<file path="config.mk">
export PLATFORM = ihp-sg13g2
export DESIGN_NAME = mem_port_arbiter
export DESIGN_NICKNAME = d
export VERILOG_FILES = /design/src/rtl/mem_port_arbiter.sv
export SDC_FILE = /design/constraint.sdc
export NUM_CORES = 1
export LEC_CHECK = 0
export BUFFER_PORTS_ARGS = -buffer_cell sg13g2_buf_2
export CAP_MARGIN = 20
export CORE_UTILIZATION = 51
export DETAILED_ROUTE_END_ITERATION = 8
export PLACE_DENSITY_LB_ADDON = 0.12
export SKIP_CTS_REPAIR_TIMING = 1
export SYNTH_ARGS = -nofsm -noshare
export SYNTH_HDL_FRONTEND = slang
export SYNTH_SLANG_ARGS = --single-unit
</file>
<file path="constraint.sdc">
create_clock -name clk -period 1.4 [get_ports clk]
set_input_delay 0.28 -clock clk [delete_from_list [all_inputs] [get_ports clk]]
set_output_delay 0.28 -clock clk [all_outputs]
set_load 0.02 [all_outputs]
</file>
<file path="src/rtl/mem_port_arbiter.sv">
// Arbitrates the IF and MEM pipeline stages onto one event-triggered 256-byte memory.
// Each grant becomes a SETUP / ACCESS / DONE sequence, so Enable only rises on stable inputs.
module mem_port_arbiter #(
    parameter int ADDR_LIMIT = 255
) (
    input  logic        clk,
    input  logic        rst_n,
    input  logic        if_req,
    input  logic [31:0] if_addr,
    output logic        if_ack,
    output logic [31:0] if_rdata,
    output logic        if_stall,
    input  logic        mem_req,
    input  logic        mem_we,
    input  logic [1:0]  mem_size,
    input  logic [31:0] mem_addr,
    input  logic [31:0] mem_wdata,
    output logic        mem_ack,
    output logic [31:0] mem_rdata,
    output logic        mem_stall,
    output logic        err,
    output logic        busy,
    output logic        ram_enable,
    output logic        ram_rw,
    output logic [31:0] ram_addr,
    output logic [31:0] ram_din,
    output logic [1:0]  ram_size,
    input  logic [31:0] ram_dout
);

    typedef enum logic [1:0] {IDLE, SETUP, ACCESS, DONE} state_t;

    state_t      state, state_next;
    logic        grant_valid, pick_mem;
    logic        last_grant_mem;
    logic        lat_mem, lat_bad;
    logic [31:0] sel_addr, sel_wdata;
    logic [1:0]  sel_size;
    logic        sel_we, sel_bad;
    logic [1:0]  nbytes_m1;
    logic [9:0]  end_addr;
    logic [31:0] load_data;

    assign if_stall  = if_req & ~if_ack;
    assign mem_stall = mem_req & ~mem_ack;

    // Grant selection and access checking for the request seen in IDLE.
    // On a tie the port that did not win last time gets the memory.
    always_comb begin
        grant_valid = if_req | mem_req;
        pick_mem    = mem_req & (~if_req | ~last_grant_mem);
        sel_addr    = pick_mem ? mem_addr : if_addr;
        sel_size    = pick_mem ? mem_size : 2'b10;
        sel_we      = pick_mem & mem_we;
        sel_wdata   = pick_mem ? mem_wdata : 32'h0;

        case (sel_size)
            2'b00:   nbytes_m1 = 2'd0;
            2'b01:   nbytes_m1 = 2'd1;
            default: nbytes_m1 = 2'd3;
        endcase

        // High address bits are tested on their own so the end address never wraps.
        end_addr = {2'b00, sel_addr[7:0]} + {8'b0, nbytes_m1};
        sel_bad  = (sel_size == 2'b11)
                 | ((sel_size == 2'b01) & sel_addr[0])
                 | ((sel_size == 2'b10) & (sel_addr[1:0] != 2'b00))
                 | (sel_addr[31:8] != 24'h0)
                 | (end_addr > 10'(ADDR_LIMIT));
    end

    always_comb begin
        state_next = state;
        case (state)
            IDLE:    if (grant_valid) state_next = SETUP;
            SETUP:   state_next = ACCESS;
            ACCESS:  state_next = DONE;
            DONE:    state_next = IDLE;
            default: state_next = IDLE;
        endcase
    end

    always_comb begin
        case (ram_size)
            2'b00:   load_data = {24'h0, ram_dout[7:0]};
            2'b01:   load_data = {16'h0, ram_dout[15:0]};
            default: load_data = ram_dout;
        endcase
    end

    always_ff @(posedge clk) begin
        if (!rst_n) state <= IDLE;
        else        state <= state_next;
    end

    // Output registers change on the edge that enters each phase, so they line up with the state.
    always_ff @(posedge clk) begin
        if (!rst_n) begin
            last_grant_mem <= 1'b0;
            lat_mem        <= 1'b0;
            lat_bad        <= 1'b0;
            ram_enable     <= 1'b0;
            ram_rw         <= 1'b0;
            ram_addr       <= 32'h0;
            ram_din        <= 32'h0;
            ram_size       <= 2'b00;
            if_ack         <= 1'b0;
            mem_ack        <= 1'b0;
            if_rdata       <= 32'h0;
            mem_rdata      <= 32'h0;
            err            <= 1'b0;
            busy           <= 1'b0;
        end else begin
            busy <= (state_next != IDLE);
            case (state)
                IDLE: begin
                    if (grant_valid) begin
                        lat_mem  <= pick_mem;
                        lat_bad  <= sel_bad;
                        ram_addr <= sel_addr;
                        ram_din  <= sel_wdata;
                        ram_size <= sel_size;
                        ram_rw   <= sel_we;
                    end
                end
                SETUP: begin
                    ram_enable <= ~lat_bad;
                end
                ACCESS: begin
                    ram_enable <= 1'b0;
                    err        <= lat_bad;
                    if (lat_mem) mem_ack <= 1'b1;
                    else         if_ack  <= 1'b1;
                    if (!lat_bad && !ram_rw) begin
                        if (lat_mem) mem_rdata <= load_data;
                        else         if_rdata  <= load_data;
                    end
                end
                DONE: begin
                    if_ack         <= 1'b0;
                    mem_ack        <= 1'b0;
                    err            <= 1'b0;
                    ram_rw         <= 1'b0;
                    last_grant_mem <= lat_mem;
                end
                default: ;
            endcase
        end
    end

endmodule

</file>
* After elaboration in Yosys (flattened, before gate mapping)
Cells that the tools add are included. Widths: inputs -> output; s select.
Word-level totals: bits of input ports 135, output and inout bits 138, flip-flop bits (word level) 141, logic and storage cells 78
Cells by class: equality and inequality tests 10, magnitude comparators 1, add/subtract/negate cells 1, reduce and logical (&&, ||, !) cells 18, bitwise operators 18, mux-type cells 15
Operator list (count):
- $mux 32 | 2
- $pmux 32 s2 | 1
- $reduce_bool 24->1 | 1
- $pmux 1 s2 | 5
- $reduce_bool 2->1 | 5
- $add 8x2->9 | 1
- $gt 9x8->1 const B | 1
- $eq 2x2->1 const B | 4
- $pmux 2 s4 | 1
- $reduce_and 2->1 | 4
- $and 1x1->1 | 6
- $eq 2x1->1 const B | 3
- $logic_not 2->1 | 3
- $ne 2x2->1 const B | 3
- $not 1->1 | 6
- $or 1x1->1 | 6
- $reduce_and 3->1 | 2
- $mux 2 | 2
- $pmux 2 s2 | 1
- $mux 1 | 3
- $logic_not 1->1 | 2
- $logic_and 1x1->1 | 1

* Depth between registers and ports, before layout
Gate-level depths: netlist of run 1.
word-level depth 10, gate-level depth with buffers 8, mapped depth without buffers 4

* Worst setup path before layout of run 1
Ideal clock, no wire load.
path kind input to output, start input mem_req, end output mem_stall, stages 4, arrival time 0.828 ns, buffers on the path 3, data required time 1.120 ns, slack 0.292 ns, cell sequence buf_4 -> buf_2 -> buf_1 -> nor2b_1
On the way: word-level cells in the longest chain between the ends 1
Ends and longest elaborated chain:
- start: declaration | line 13 | input logic mem_req,
- $and 1x1->1 | line 45 | assign mem_stall = mem_req & ~mem_ack;
- end: declaration | line 20 | output logic mem_stall,
No other way between the ends.

* Final worst setup path of run 1
start register ram_size[1], end output ram_size[1]
RTL lines:
- start: declaration | line 27 | output logic [1:0] ram_size,
- start signal: assignment | line 122 | ram_size <= sel_size;
No word-level cell between the ends.

==> summary.txt, run 1 <==
Clock tree
  – Total CTS buffers: 49
  – Worst-Skew Late Latency: 0.37 ns
  – CTS max path bufs: 3
  – Clock slew at reported path FFs: 0.02 ns
  – H-Tree Depth: 5
  – Clock Sinks: ~140
  – CTS tree: built
  – Root Buffer: buf_8

STA
  – Final setup viols: 0
  – Measured slew at the worst slew-check pin: between 0.3 and 0.4 ns
  – Final Cycle Share: 93.3%
  – Crit path time final: roughly 1.3 ns
  – Max Slew Vio Count: 0
  – Max Clock Freq: ~770 MHz
  – Max-fanout violation count: 1
  – Slew Limit Headroom: 87.1%
  – Final hold violation count: 0
  – RSZ-0062 raised after global routing: false
  – Clk_skew: approximately 0.0055 ns
  – Setup tns final: 0 ns

Critical path
  – CP Class: reg2out
  – Reg-to-Reg End: ram_addr[10]
  – CP endpoint kind: output port
  – Critical path launch point type: flip-flop
  – Flop2flop setup slack: about 0.14 ns
  – Max FO, Critical Path: 8
  – R2r worst-path depth: 8
  – CP arrival: around 1 ns
  – RR Startpoint: state[0]
  – Required @ worst endpoint: about 1.1 ns

Synthesis
  – Seq/Total Area, Yosys: 55.6%
  – Cells after Synth: ~700
  – Synth Warn #: 1
  – Post-Syn Area: 12,400 µm²
  – Top post-synthesis cells by area: dfrbpq_1, a21oi_1, nor3_1, mux2_1, nor2_1
  – Cell accounting for the most synthesized area: dfrbpq_1
  – Syn avg cell area: about 17 µm²
  – Most numerous cell in the Yosys netlist: dfrbpq_1
  – Synth top cells by count: dfrbpq_1, nor2_1, a21oi_1, nor3_1, and2_1
  – #FFs+latches synth: around 140
  – Library cells used by synthesis: 26
  – Top FF cell, synth: dfrbpq_1
  – Share of the synthesized area in the top cell type: between 50% and 60%

Layout
  – Final nets: 1,354
  – Synthesis-to-layout area growth: 42.9%
  – Ant diodes: 0
  – Share of post-route cells with drive strength above 1: 28.3%
  – Fin util: 75.5%

Global route
  – Number of global-route vias before repair: approximately 6,600
  – Gr ovfl total: 0
  – Initial antenna violation count: 0
  – Global-route wire length before repair: approximately 46,000 µm
  – Largest net degree at the start of global routing: 17
  – GR Util All Layers: 11.0%

Floorplanning
  – Core box area: roughly 24,000 µm²
  – Die ar.: approximately 37,000 µm²
  – Die W: 191 µm
  – IO Pins: ~270
  – Starting Density: 52.8%
  – Tapcells: 0
  – # rows: 40
  – DIE HEIGHT: approximately 190 µm

Hold path
  – Min-Delay Endpoint: if_rdata[6]
  – Worst Hold Class: in2reg
  – Min-Delay Path Depth: 3
  – Hold Crit Start: ram_dout[6]

Drt
  – First DRT Iteration DRCs: approximately 440
  – Metal3 wire len: around 13,000 µm
  – Metal2 wire length: approximately 17,000 µm
  – Routed vias: between 6,000 and 7,000
  – DR DRC count: 0
  – Detail Route Antenna Nets: 0
  – Wire per inst: roughly 25 µm
  – WL final: 30,600 µm
  – Max Used Layer: Metal5
  – TritonRoute pass-1 iters: 5
  – Metal4 Wirelength: 468 µm
  – Via density per instance: 5.10

Job
  – Maxcap violations: 0

Power and ir drop
  – Seq pwr share: approximately half
  – Leakage power: slightly below 0.5 µW
  – Switching share of power: about a fifth
  – Clock power frac: around two fifths
  – Pint: between 9000 and 10,000 µW
  – VDD IR max: 0.00899 V
  – Sw power: 2220 µW
  – PD cells: 671 nW/µm²
  – Combinational share of power: approximately 10%

Place
  – Buffers on Ports: ~270
  – HPWL Detailed: between 20,000 and 25,000 µm
  – Routability cong.: 0.604

Outcome
  – Outcome: finished with violations
  – Violated checks: fanout limit
-- area by class of cell --
cell class | instances | area [µm²]
Tie cell | 141 | 1020
Fill cell | 1087 | 5760
Inverter | 37 | 201
Sequential cell | 141 | 6910
Timing Repair Buffer | 376 | 3410
Clock inverter | 13 | 70.8
Multi-Input combinational cell | 473 | 4640
Clock buffer | 49 | 1500
-- critical path, cell delays in order, from the launching register on --
cell and delay (ns):
dfrbpq_1 0.29, buf_1 0.22, buf_2 0.15
-- flip-flops by register name (all words and copies together), names as in the netlist, 2 cells and up --
| name | flops |
|---|---|
| ram_size | 2 |
| ram_addr | 32 |
| ram_din | 32 |
| if_rdata | 32 |
| state | 2 |
| mem_rdata | 32 |
-- worst max path at each step --
stage                start           end  cells past startpoint
2_1_floorplan      mem_req     mem_stall                      4
3_3_place_gp        if_req  ram_addr[10]                      8
6_report       ram_size[1]   ram_size[1]                      2
3_5_place_dp        if_req  ram_addr[10]                      9
5_1_grt           state[0]  ram_addr[10]                      8
4_1_cts           state[0]   if_rdata[3]                      8
-- routing by layer --
layer | global-route usage [%] | vias up
Metal5 | 0 | -
Metal4 | 0 | 4
Metal3 | 17.2 | 90
Metal2 | 28.1 | 2769
Metal1 | - | 3410
-- power by group through the flow --
| stage | registers, µW | clock network [µW] | logic, µW |
|---|---|---|---|
| floorplan | 5990 | 0 | 583 |
| global route | 5880 | 5090 | 1320 |
| CTS | 5860 | 4890 | 1190 |
| detailed placement | 5910 | 0 | 1180 |
| global placement | 5900 | 0 | 1170 |
| finish | 5860 | 4850 | 1200 |
-- through the flow --
| step | area (µm²) | power (µW) | hold WS (ns) | std cells | setup slack [ns] |
|---|---|---|---|---|---|
| floorplan | 13400 | 6580 | 0.278 | 852 | 0.292 |
| global placement | 16200 | 7070 | 0.289 | 1165 | 0.170 |
| finish | 17800 | 11900 | 0.0939 | 1230 | 0.0937 |
| detailed placement | 16200 | 7090 | 0.293 | 1167 | 0.0795 |
| global route | 17800 | 12300 | 0.0680 | 1230 | 0.0160 |
| CTS | 17700 | 11900 | 0.0682 | 1229 | 0.0783 |
-- cells by family (layout without fill, tap and decap cells) --
family,after synthesis,in the layout,share of synthesized area [%]
AND/OR/NAND/NOR,330,330,24.0
flip-flops,141,141,55.6
AO/OA/AOI/OAI,110,110,8.56
buffers and inverters,97,475,7.04
multiplexers,32,32,4.67
other,1,141,0.0584
XOR/XNOR,1,1,0.117
-- layout by cell type (no fill, tap or decap), types with 2 or more instances in the layout --
cell	n
buf_2	285
nor4_2	2
a22oi_1	34
o21ai_1	3
and2_1	49
dfrbpq_1	141
buf_16	16
nand2b_1	35
nor3_1	67
nand2_1	37
nand3_1	2
nor2_1	75
inv_1	50
a21oi_1	72
buf_1	80
tiehi	141
and3_1	35
nor2b_1	11
buf_8	42
nor4_1	12
buf_4	2
mux2_1	32
nand4_1	3
Power figures use the tool's default switching activity.
==> run 2, diff against run 1 <==
--- a/config.mk
+++ b/config.mk
@@ -7,6 +7,7 @@
 export LEC_CHECK = 0
 export BUFFER_PORTS_ARGS = -buffer_cell sg13g2_buf_2
 export CAP_MARGIN = 20
+export CORE_MARGIN = 30
 export CORE_UTILIZATION = 51
 export DETAILED_ROUTE_END_ITERATION = 8
 export PLACE_DENSITY_LB_ADDON = 0.12
==> summary.txt, run 2 (synthesis gave the netlist of run 1 again) <==
Layout
  – Fin util: 73.1% (-2.4 points)
  – Layout fillers: 1,163 (+7.0%)
  – Ant diodes: 0 (unchanged)
  – Most common cell after layout, fill and taps aside: buf_2
  – Multi-input gate area: 4640 µm² (unchanged)
  – Final nets: 1,345 (-0.66%)
  – Area taken by flip-flops and latches: 6910 µm² (unchanged)
  – Synthesis-to-layout area growth: 41.8%
  – Share of post-route cells with drive strength above 1: 28.2% (-0.12 points)
  – Most frequent cells in the layout: buf_2, dfrbpq_1, tiehi, nor2_1, buf_1

Critical path
  – Required @ worst endpoint: 1.64 ns (+0.52 ns)
  – RR Startpoint: state[0]
  – CP endpoint kind: flip-flop
  – CP Class: reg2reg
  – CP arrival: 1.56 ns (+0.53 ns)
  – Max FO, Critical Path: 8 (unchanged)
  – Crit path from: state[0]
  – Critical path launch point type: flip-flop

STA
  – Slew Limit Headroom: 86.9% (-0.23 points)
  – Clk_skew: 0.00422 ns (-0.00125 ns)
  – Max Clock Freq: 760 MHz (-0.72%)
  – Max-fanout violation count: 1 (unchanged)
  – Setup tns final: 0 ns (unchanged)
  – PnR worst setup slack: 0.0842 ns (-0.00951 ns)
  – Measured slew at the worst slew-check pin: 0.330 ns (+0.00586 ns)
  – Max Slew Vio Count: 0 (unchanged)
  – Final Cycle Share: 94.0% (+0.68 points)
  – Final setup viols: 0 (unchanged)
  – Crit path time final: 1.32 ns (+0.00951 ns)
  – RSZ-0062 raised after global routing: false
  – Final hold violation count: 0 (unchanged)

Global route
  – Number of global-route vias before repair: 6,672 (+0.80%)
  – GR Util All Layers: 9.33% (-1.7 points)
  – Initial antenna violation count: 0 (unchanged)
  – Global-route wire length before repair: 48,900 µm (+6.9%)
  – Gr ovfl total: 0 (unchanged)
  – Largest net degree at the start of global routing: 17 (unchanged)

Floorplanning
  – Die ar.: 46,700 µm² (+28%)
  – IO Pins: 273 (unchanged)
  – Tapcells: 0 (unchanged)
  – Starting Density: 51.6% (-1.3 points)
  – Core box area: 24,100 µm² (+2.5%)
  – Die W: 216 µm (+13%)
  – DIE HEIGHT: 216 µm (+13%)
  – # rows: 41 (+2.5%)

Clock tree
  – Root Buffer: buf_8
  – CTS max path bufs: 3 (unchanged)
  – H-Tree Depth: 5 (unchanged)
  – Total CTS buffers: 49 (unchanged)
  – Clock Sinks: 141 (unchanged)
  – Clock slew at reported path FFs: 0.03 ns (about the same)
  – Worst-Skew Late Latency: 0.37 ns (about the same)
  – CTS tree: built

Drt
  – First DRT Iteration DRCs: 317 (-28%)
  – Wire per inst: 27.5 µm (+11%)
  – Routed vias: 6,339 (+1.1%)
  – Via density per instance: 5.19 (+1.8%)
  – WL final: 33,600 µm (+10%)
  – TritonRoute pass-1 iters: 6 (+1)
  – Detail Route Antenna Nets: 0 (unchanged)
  – DR DRC count: 0 (unchanged)

Place
  – DP Worst Slack: 0.0924 ns (+0.0129 ns)
  – Buffers on Ports: 272 (unchanged)
  – Routability cong.: 0.590 (-2.3%)
  – HPWL Detailed: 27,700 µm (+14%)

Power and ir drop
  – VDD IR max: 0.0106 V (+18%)
  – PD cells: 675 nW/µm² (+0.54%)
  – Leakage power: 0.518 µW (+7.5%)
  – Tot Pwr: 11,900 µW (-0.18%)

Outcome
  – Outcome: finished with violations
  – Violated checks: fanout limit

Hold path
  – Hold Crit Start: ram_dout[2]
  – Worst Hold Class: in2reg

Job
  – Maxcap violations: 0 (unchanged)
==> run 2: worst paths after layout <==
path	to	slack [ns]	cells after the start
max reg2reg	if_rdata[9]	0.08	6
min reg2reg	err	0.30	2
max	if_rdata[9]	0.08	6
min	mem_rdata[2]	0.09	3
==> run 2: through the flow <==
step	hold WS (ns)	area [µm²]	instances
after floorplan	0.278	13400	852
after global placement	0.289	16000	1159
after detailed placement	0.292	16000	1159
after CTS	0.0618	17600	1221
after global routing	0.0647	17600	1221
final	0.0881	17600	1221
==> run 2: where the power goes <==
part	total, µW	switching [µW]	internal [µW]
Combinational	1190	693	502
Sequential	5850	86.9	5760
Clock	4850	1440	3410
==> run 2: cell type report <==
class | count | share of cell area, %
clock buffer | 49 | 8.53
clock inverter | 13 | 0.402
sequential | 141 | 39.2
timing repair buffer | 367 | 18.6
multi-input combinational | 473 | 26.3
tie | 141 | 5.81
inverter | 37 | 1.14
==> run 2: critical path, stage by stage (launching register included) <==
cell and delay, ns:
dfrbpq_1 0.23, nand2b_2 0.15, nor4_2 0.25, buf_2 0.20, buf_1 0.17, nand2b_1 0.12, a21oi_1 0.08
==> run 2: layer usage <==
layer | routed length, µm | vias to the layer above | GRT usage (%)
Metal3 | 15100 | 101 | 15.1
Metal1 | - | 3388 | -
Metal2 | 17900 | 2850 | 23.1
Metal4 | 703 | 0 | 0
Metal5 | 0 | - | 0
==> run 3, diff against run 2 <==
--- a/config.mk
+++ b/config.mk
@@ -7,7 +7,7 @@
 export LEC_CHECK = 0
 export BUFFER_PORTS_ARGS = -buffer_cell sg13g2_buf_2
 export CAP_MARGIN = 20
-export CORE_MARGIN = 30
+export CORE_MARGIN = 20
 export CORE_UTILIZATION = 51
 export DETAILED_ROUTE_END_ITERATION = 8
 export PLACE_DENSITY_LB_ADDON = 0.12
==> summary.txt, run 3 (synthesis gave the netlist of run 1 again) <==
Clock tree
  – CTS max path bufs: 3 (unchanged)
  – CTS tree: built
  – Root Buffer: buf_8
  – Total CTS buffers: 49 (unchanged)
  – Clock slew at reported path FFs: 0.03 ns (about the same)
  – Clock Sinks: 141 (unchanged)
  – Worst-Skew Late Latency: 0.37 ns (about the same)
  – H-Tree Depth: 5 (unchanged)

Critical path
  – Crit-path cells: inv_1 > nor4_2 > buf_2 > buf_1 > nand2_1 > a21oi_1
  – Critical path launch point type: flip-flop
  – CP Class: reg2reg
  – Slowest stage delay, CP: 0.24 ns (about the same)
  – Slowest CP cell: dfrbpq_1
  – CP arrival: 1.47 ns (-0.09 ns)
  – Max FO, Critical Path: 8 (unchanged)
  – Required @ worst endpoint: 1.63 ns (about the same)
  – CP endpoint kind: flip-flop

STA
  – Max Slew Vio Count: 0 (unchanged)
  – Max Clock Freq: 807 MHz (+6.2%)
  – Final hold violation count: 0 (unchanged)
  – Measured slew at the worst slew-check pin: 0.343 ns (+0.0136 ns)
  – Clk_skew: 0.00527 ns (+0.00105 ns)
  – Crit path time final: 1.24 ns (-0.0774 ns)
  – Final Cycle Share: 88.5% (-5.5 points)
  – Slew Limit Headroom: 86.3% (-0.54 points)
  – Setup tns final: 0 ns (unchanged)
  – Final setup viols: 0 (unchanged)
  – RSZ-0062 raised after global routing: false
  – Max-fanout violation count: 1 (unchanged)

Drt
  – Metal4 Wirelength: 558 µm (-21%)
  – Routed vias: 6,355 (+0.25%)
  – Wire per inst: 25.8 µm (-6.4%)
  – Metal3 wire len: 13,700 µm (-9.3%)
  – First DRT Iteration DRCs: 374 (+18%)
  – Via density per instance: 5.22 (+0.50%)
  – Detail Route Antenna Nets: 0 (unchanged)
  – Metal2 wire length: 17,200 µm (-3.8%)
  – DR DRC count: 0 (unchanged)
  – TritonRoute pass-1 iters: 4 (-2)
  – WL final: 31,400 µm (-6.6%)

Layout
  – Layout fillers: 1,048 (-9.9%)
  – Ant diodes: 0 (unchanged)
  – Finished Layout Cells: 1,218 (-0.25%)
  – Synthesis-to-layout area growth: 41.4%
  – Final nets: 1,342 (-0.22%)
  – Most frequent cells in the layout: buf_2, dfrbpq_1, tiehi, nor2_1, buf_1
  – Fin util: 74.7% (+1.6 points)
  – Most common cell after layout, fill and taps aside: buf_2
  – Share of post-route cells with drive strength above 1: 28.3% (+0.15 points)

Job
  – Maxcap violations: 0 (unchanged)

Floorplanning
  – # rows: 40 (-2.4%)
  – Die ar.: 38,400 µm² (-18%)
  – Tapcells: 0 (unchanged)
  – Starting Density: 52.8% (+1.3 points)
  – DIE HEIGHT: 196 µm (-9.3%)
  – Die W: 196 µm (-9.3%)
  – IO Pins: 273 (unchanged)
  – Core box area: 23,500 µm² (-2.4%)

Outcome
  – Violated checks: fanout limit
  – Outcome: finished with violations

Place
  – Dpl cells: 1,156 (-0.26%)
  – Routability cong.: 0.606 (+2.8%)
  – HPWL Detailed: 25,400 µm (-8.6%)
  – Buffers on Ports: 272 (unchanged)

Power and ir drop
  – Pint: 9660 µW (-0.15%)
  – VDD IR max: 0.00797 V (-25%)
  – Combinational share of power: 9.8% (-0.2 points)
  – Leakage power: 0.497 µW (-4.1%)
  – PD cells: 676 nW/µm² (+0.25%)
  – Tot Pwr: 11,900 µW (about the same)
  – Clock power frac: 40.8% (about the same)
  – Sw power: 2220 µW (+0.29%)
  – Switching share of power: 18.7% (+0.068 points)
  – Seq pwr share: 49.3% (about the same)

Global route
  – Initial antenna violation count: 0 (unchanged)
  – Gr ovfl total: 0 (unchanged)
  – Largest net degree at the start of global routing: 17 (unchanged)
  – Global-route wire length before repair: 47,100 µm (-3.7%)
  – Number of global-route vias before repair: 6,650 (-0.33%)
  – GR Util All Layers: 10.8% (+1.5 points)

Hold path
  – Worst Hold Class: in2reg
[run 3: cell types whose count changed in the layout (fill, tap and decap cells not counted)]
cell     before  now
nor2b_2       0    1
and3_1       35   34
buf_8        39   35
buf_4         0    4
and3_2        0    1
nor2b_1      11   10
buf_1        75   73
buf_2       286  285
[run 3: per-layer routing]
metal | GRT usage (%) | part of all wire, % | up-vias
Metal4 | 0 | 1.8 | 0
Metal3 | 16.8 | 44 | 95
Metal2 | 27.6 | 55 | 2873
Metal1 | - | - | 3387
Metal5 | 0 | 0 | -
[run 3: final timing paths]
kind	start	endpoint	slack, ns	depth (start not counted)
max	lat_mem	mem_rdata[6]	0.16	6
min	ram_dout[2]	mem_rdata[2]	0.1	3
max reg2reg	lat_mem	mem_rdata[6]	0.16	6
min reg2reg	if_rdata[3]	if_rdata[3]	0.30	2
[run 3: worst max-delay path: cells and delay by family (launching register included)]
kind,cells,cell delay [ns]
and+or+nand+nor,2,0.34
AOI/OAI and AO/OA,1,0.08
DFF,1,0.24
buffers and inverters,3,0.45
[run 3: area by class of cell]
cell class,count,area [µm²],share of cell area [%]
clock inverter,13,70.8,0.403
clock buffer,49,1500,8.56
inverter,37,201,1.15
sequential,141,6910,39.3
timing repair buffer,364,3220,18.3
multi-input combinational,473,4640,26.4
tie,141,1020,5.83
[run 3: stage by stage]
stage	hold WS (ns)	worst slack, ns	cell area [µm²]
floorplan	0.278	0.292	13400
CTS	0.0693	0.113	17600
global route	0.0703	0.0418	17600
finish	0.0958	0.162	17600
global placement	0.290	0.150	16000
detailed placement	0.296	0.121	16000
[run 3: power groups by stage]
| stage | combinational, µW | clock [µW] | sequential [µW] |
|---|---|---|---|
| floorplan | 583 | 0 | 5990 |
| detailed placement | 1150 | 0 | 5900 |
| CTS | 1160 | 4890 | 5860 |
| global placement | 1130 | 0 | 5900 |
| finish | 1170 | 4850 | 5860 |
| global route | 1280 | 5080 | 5880 |
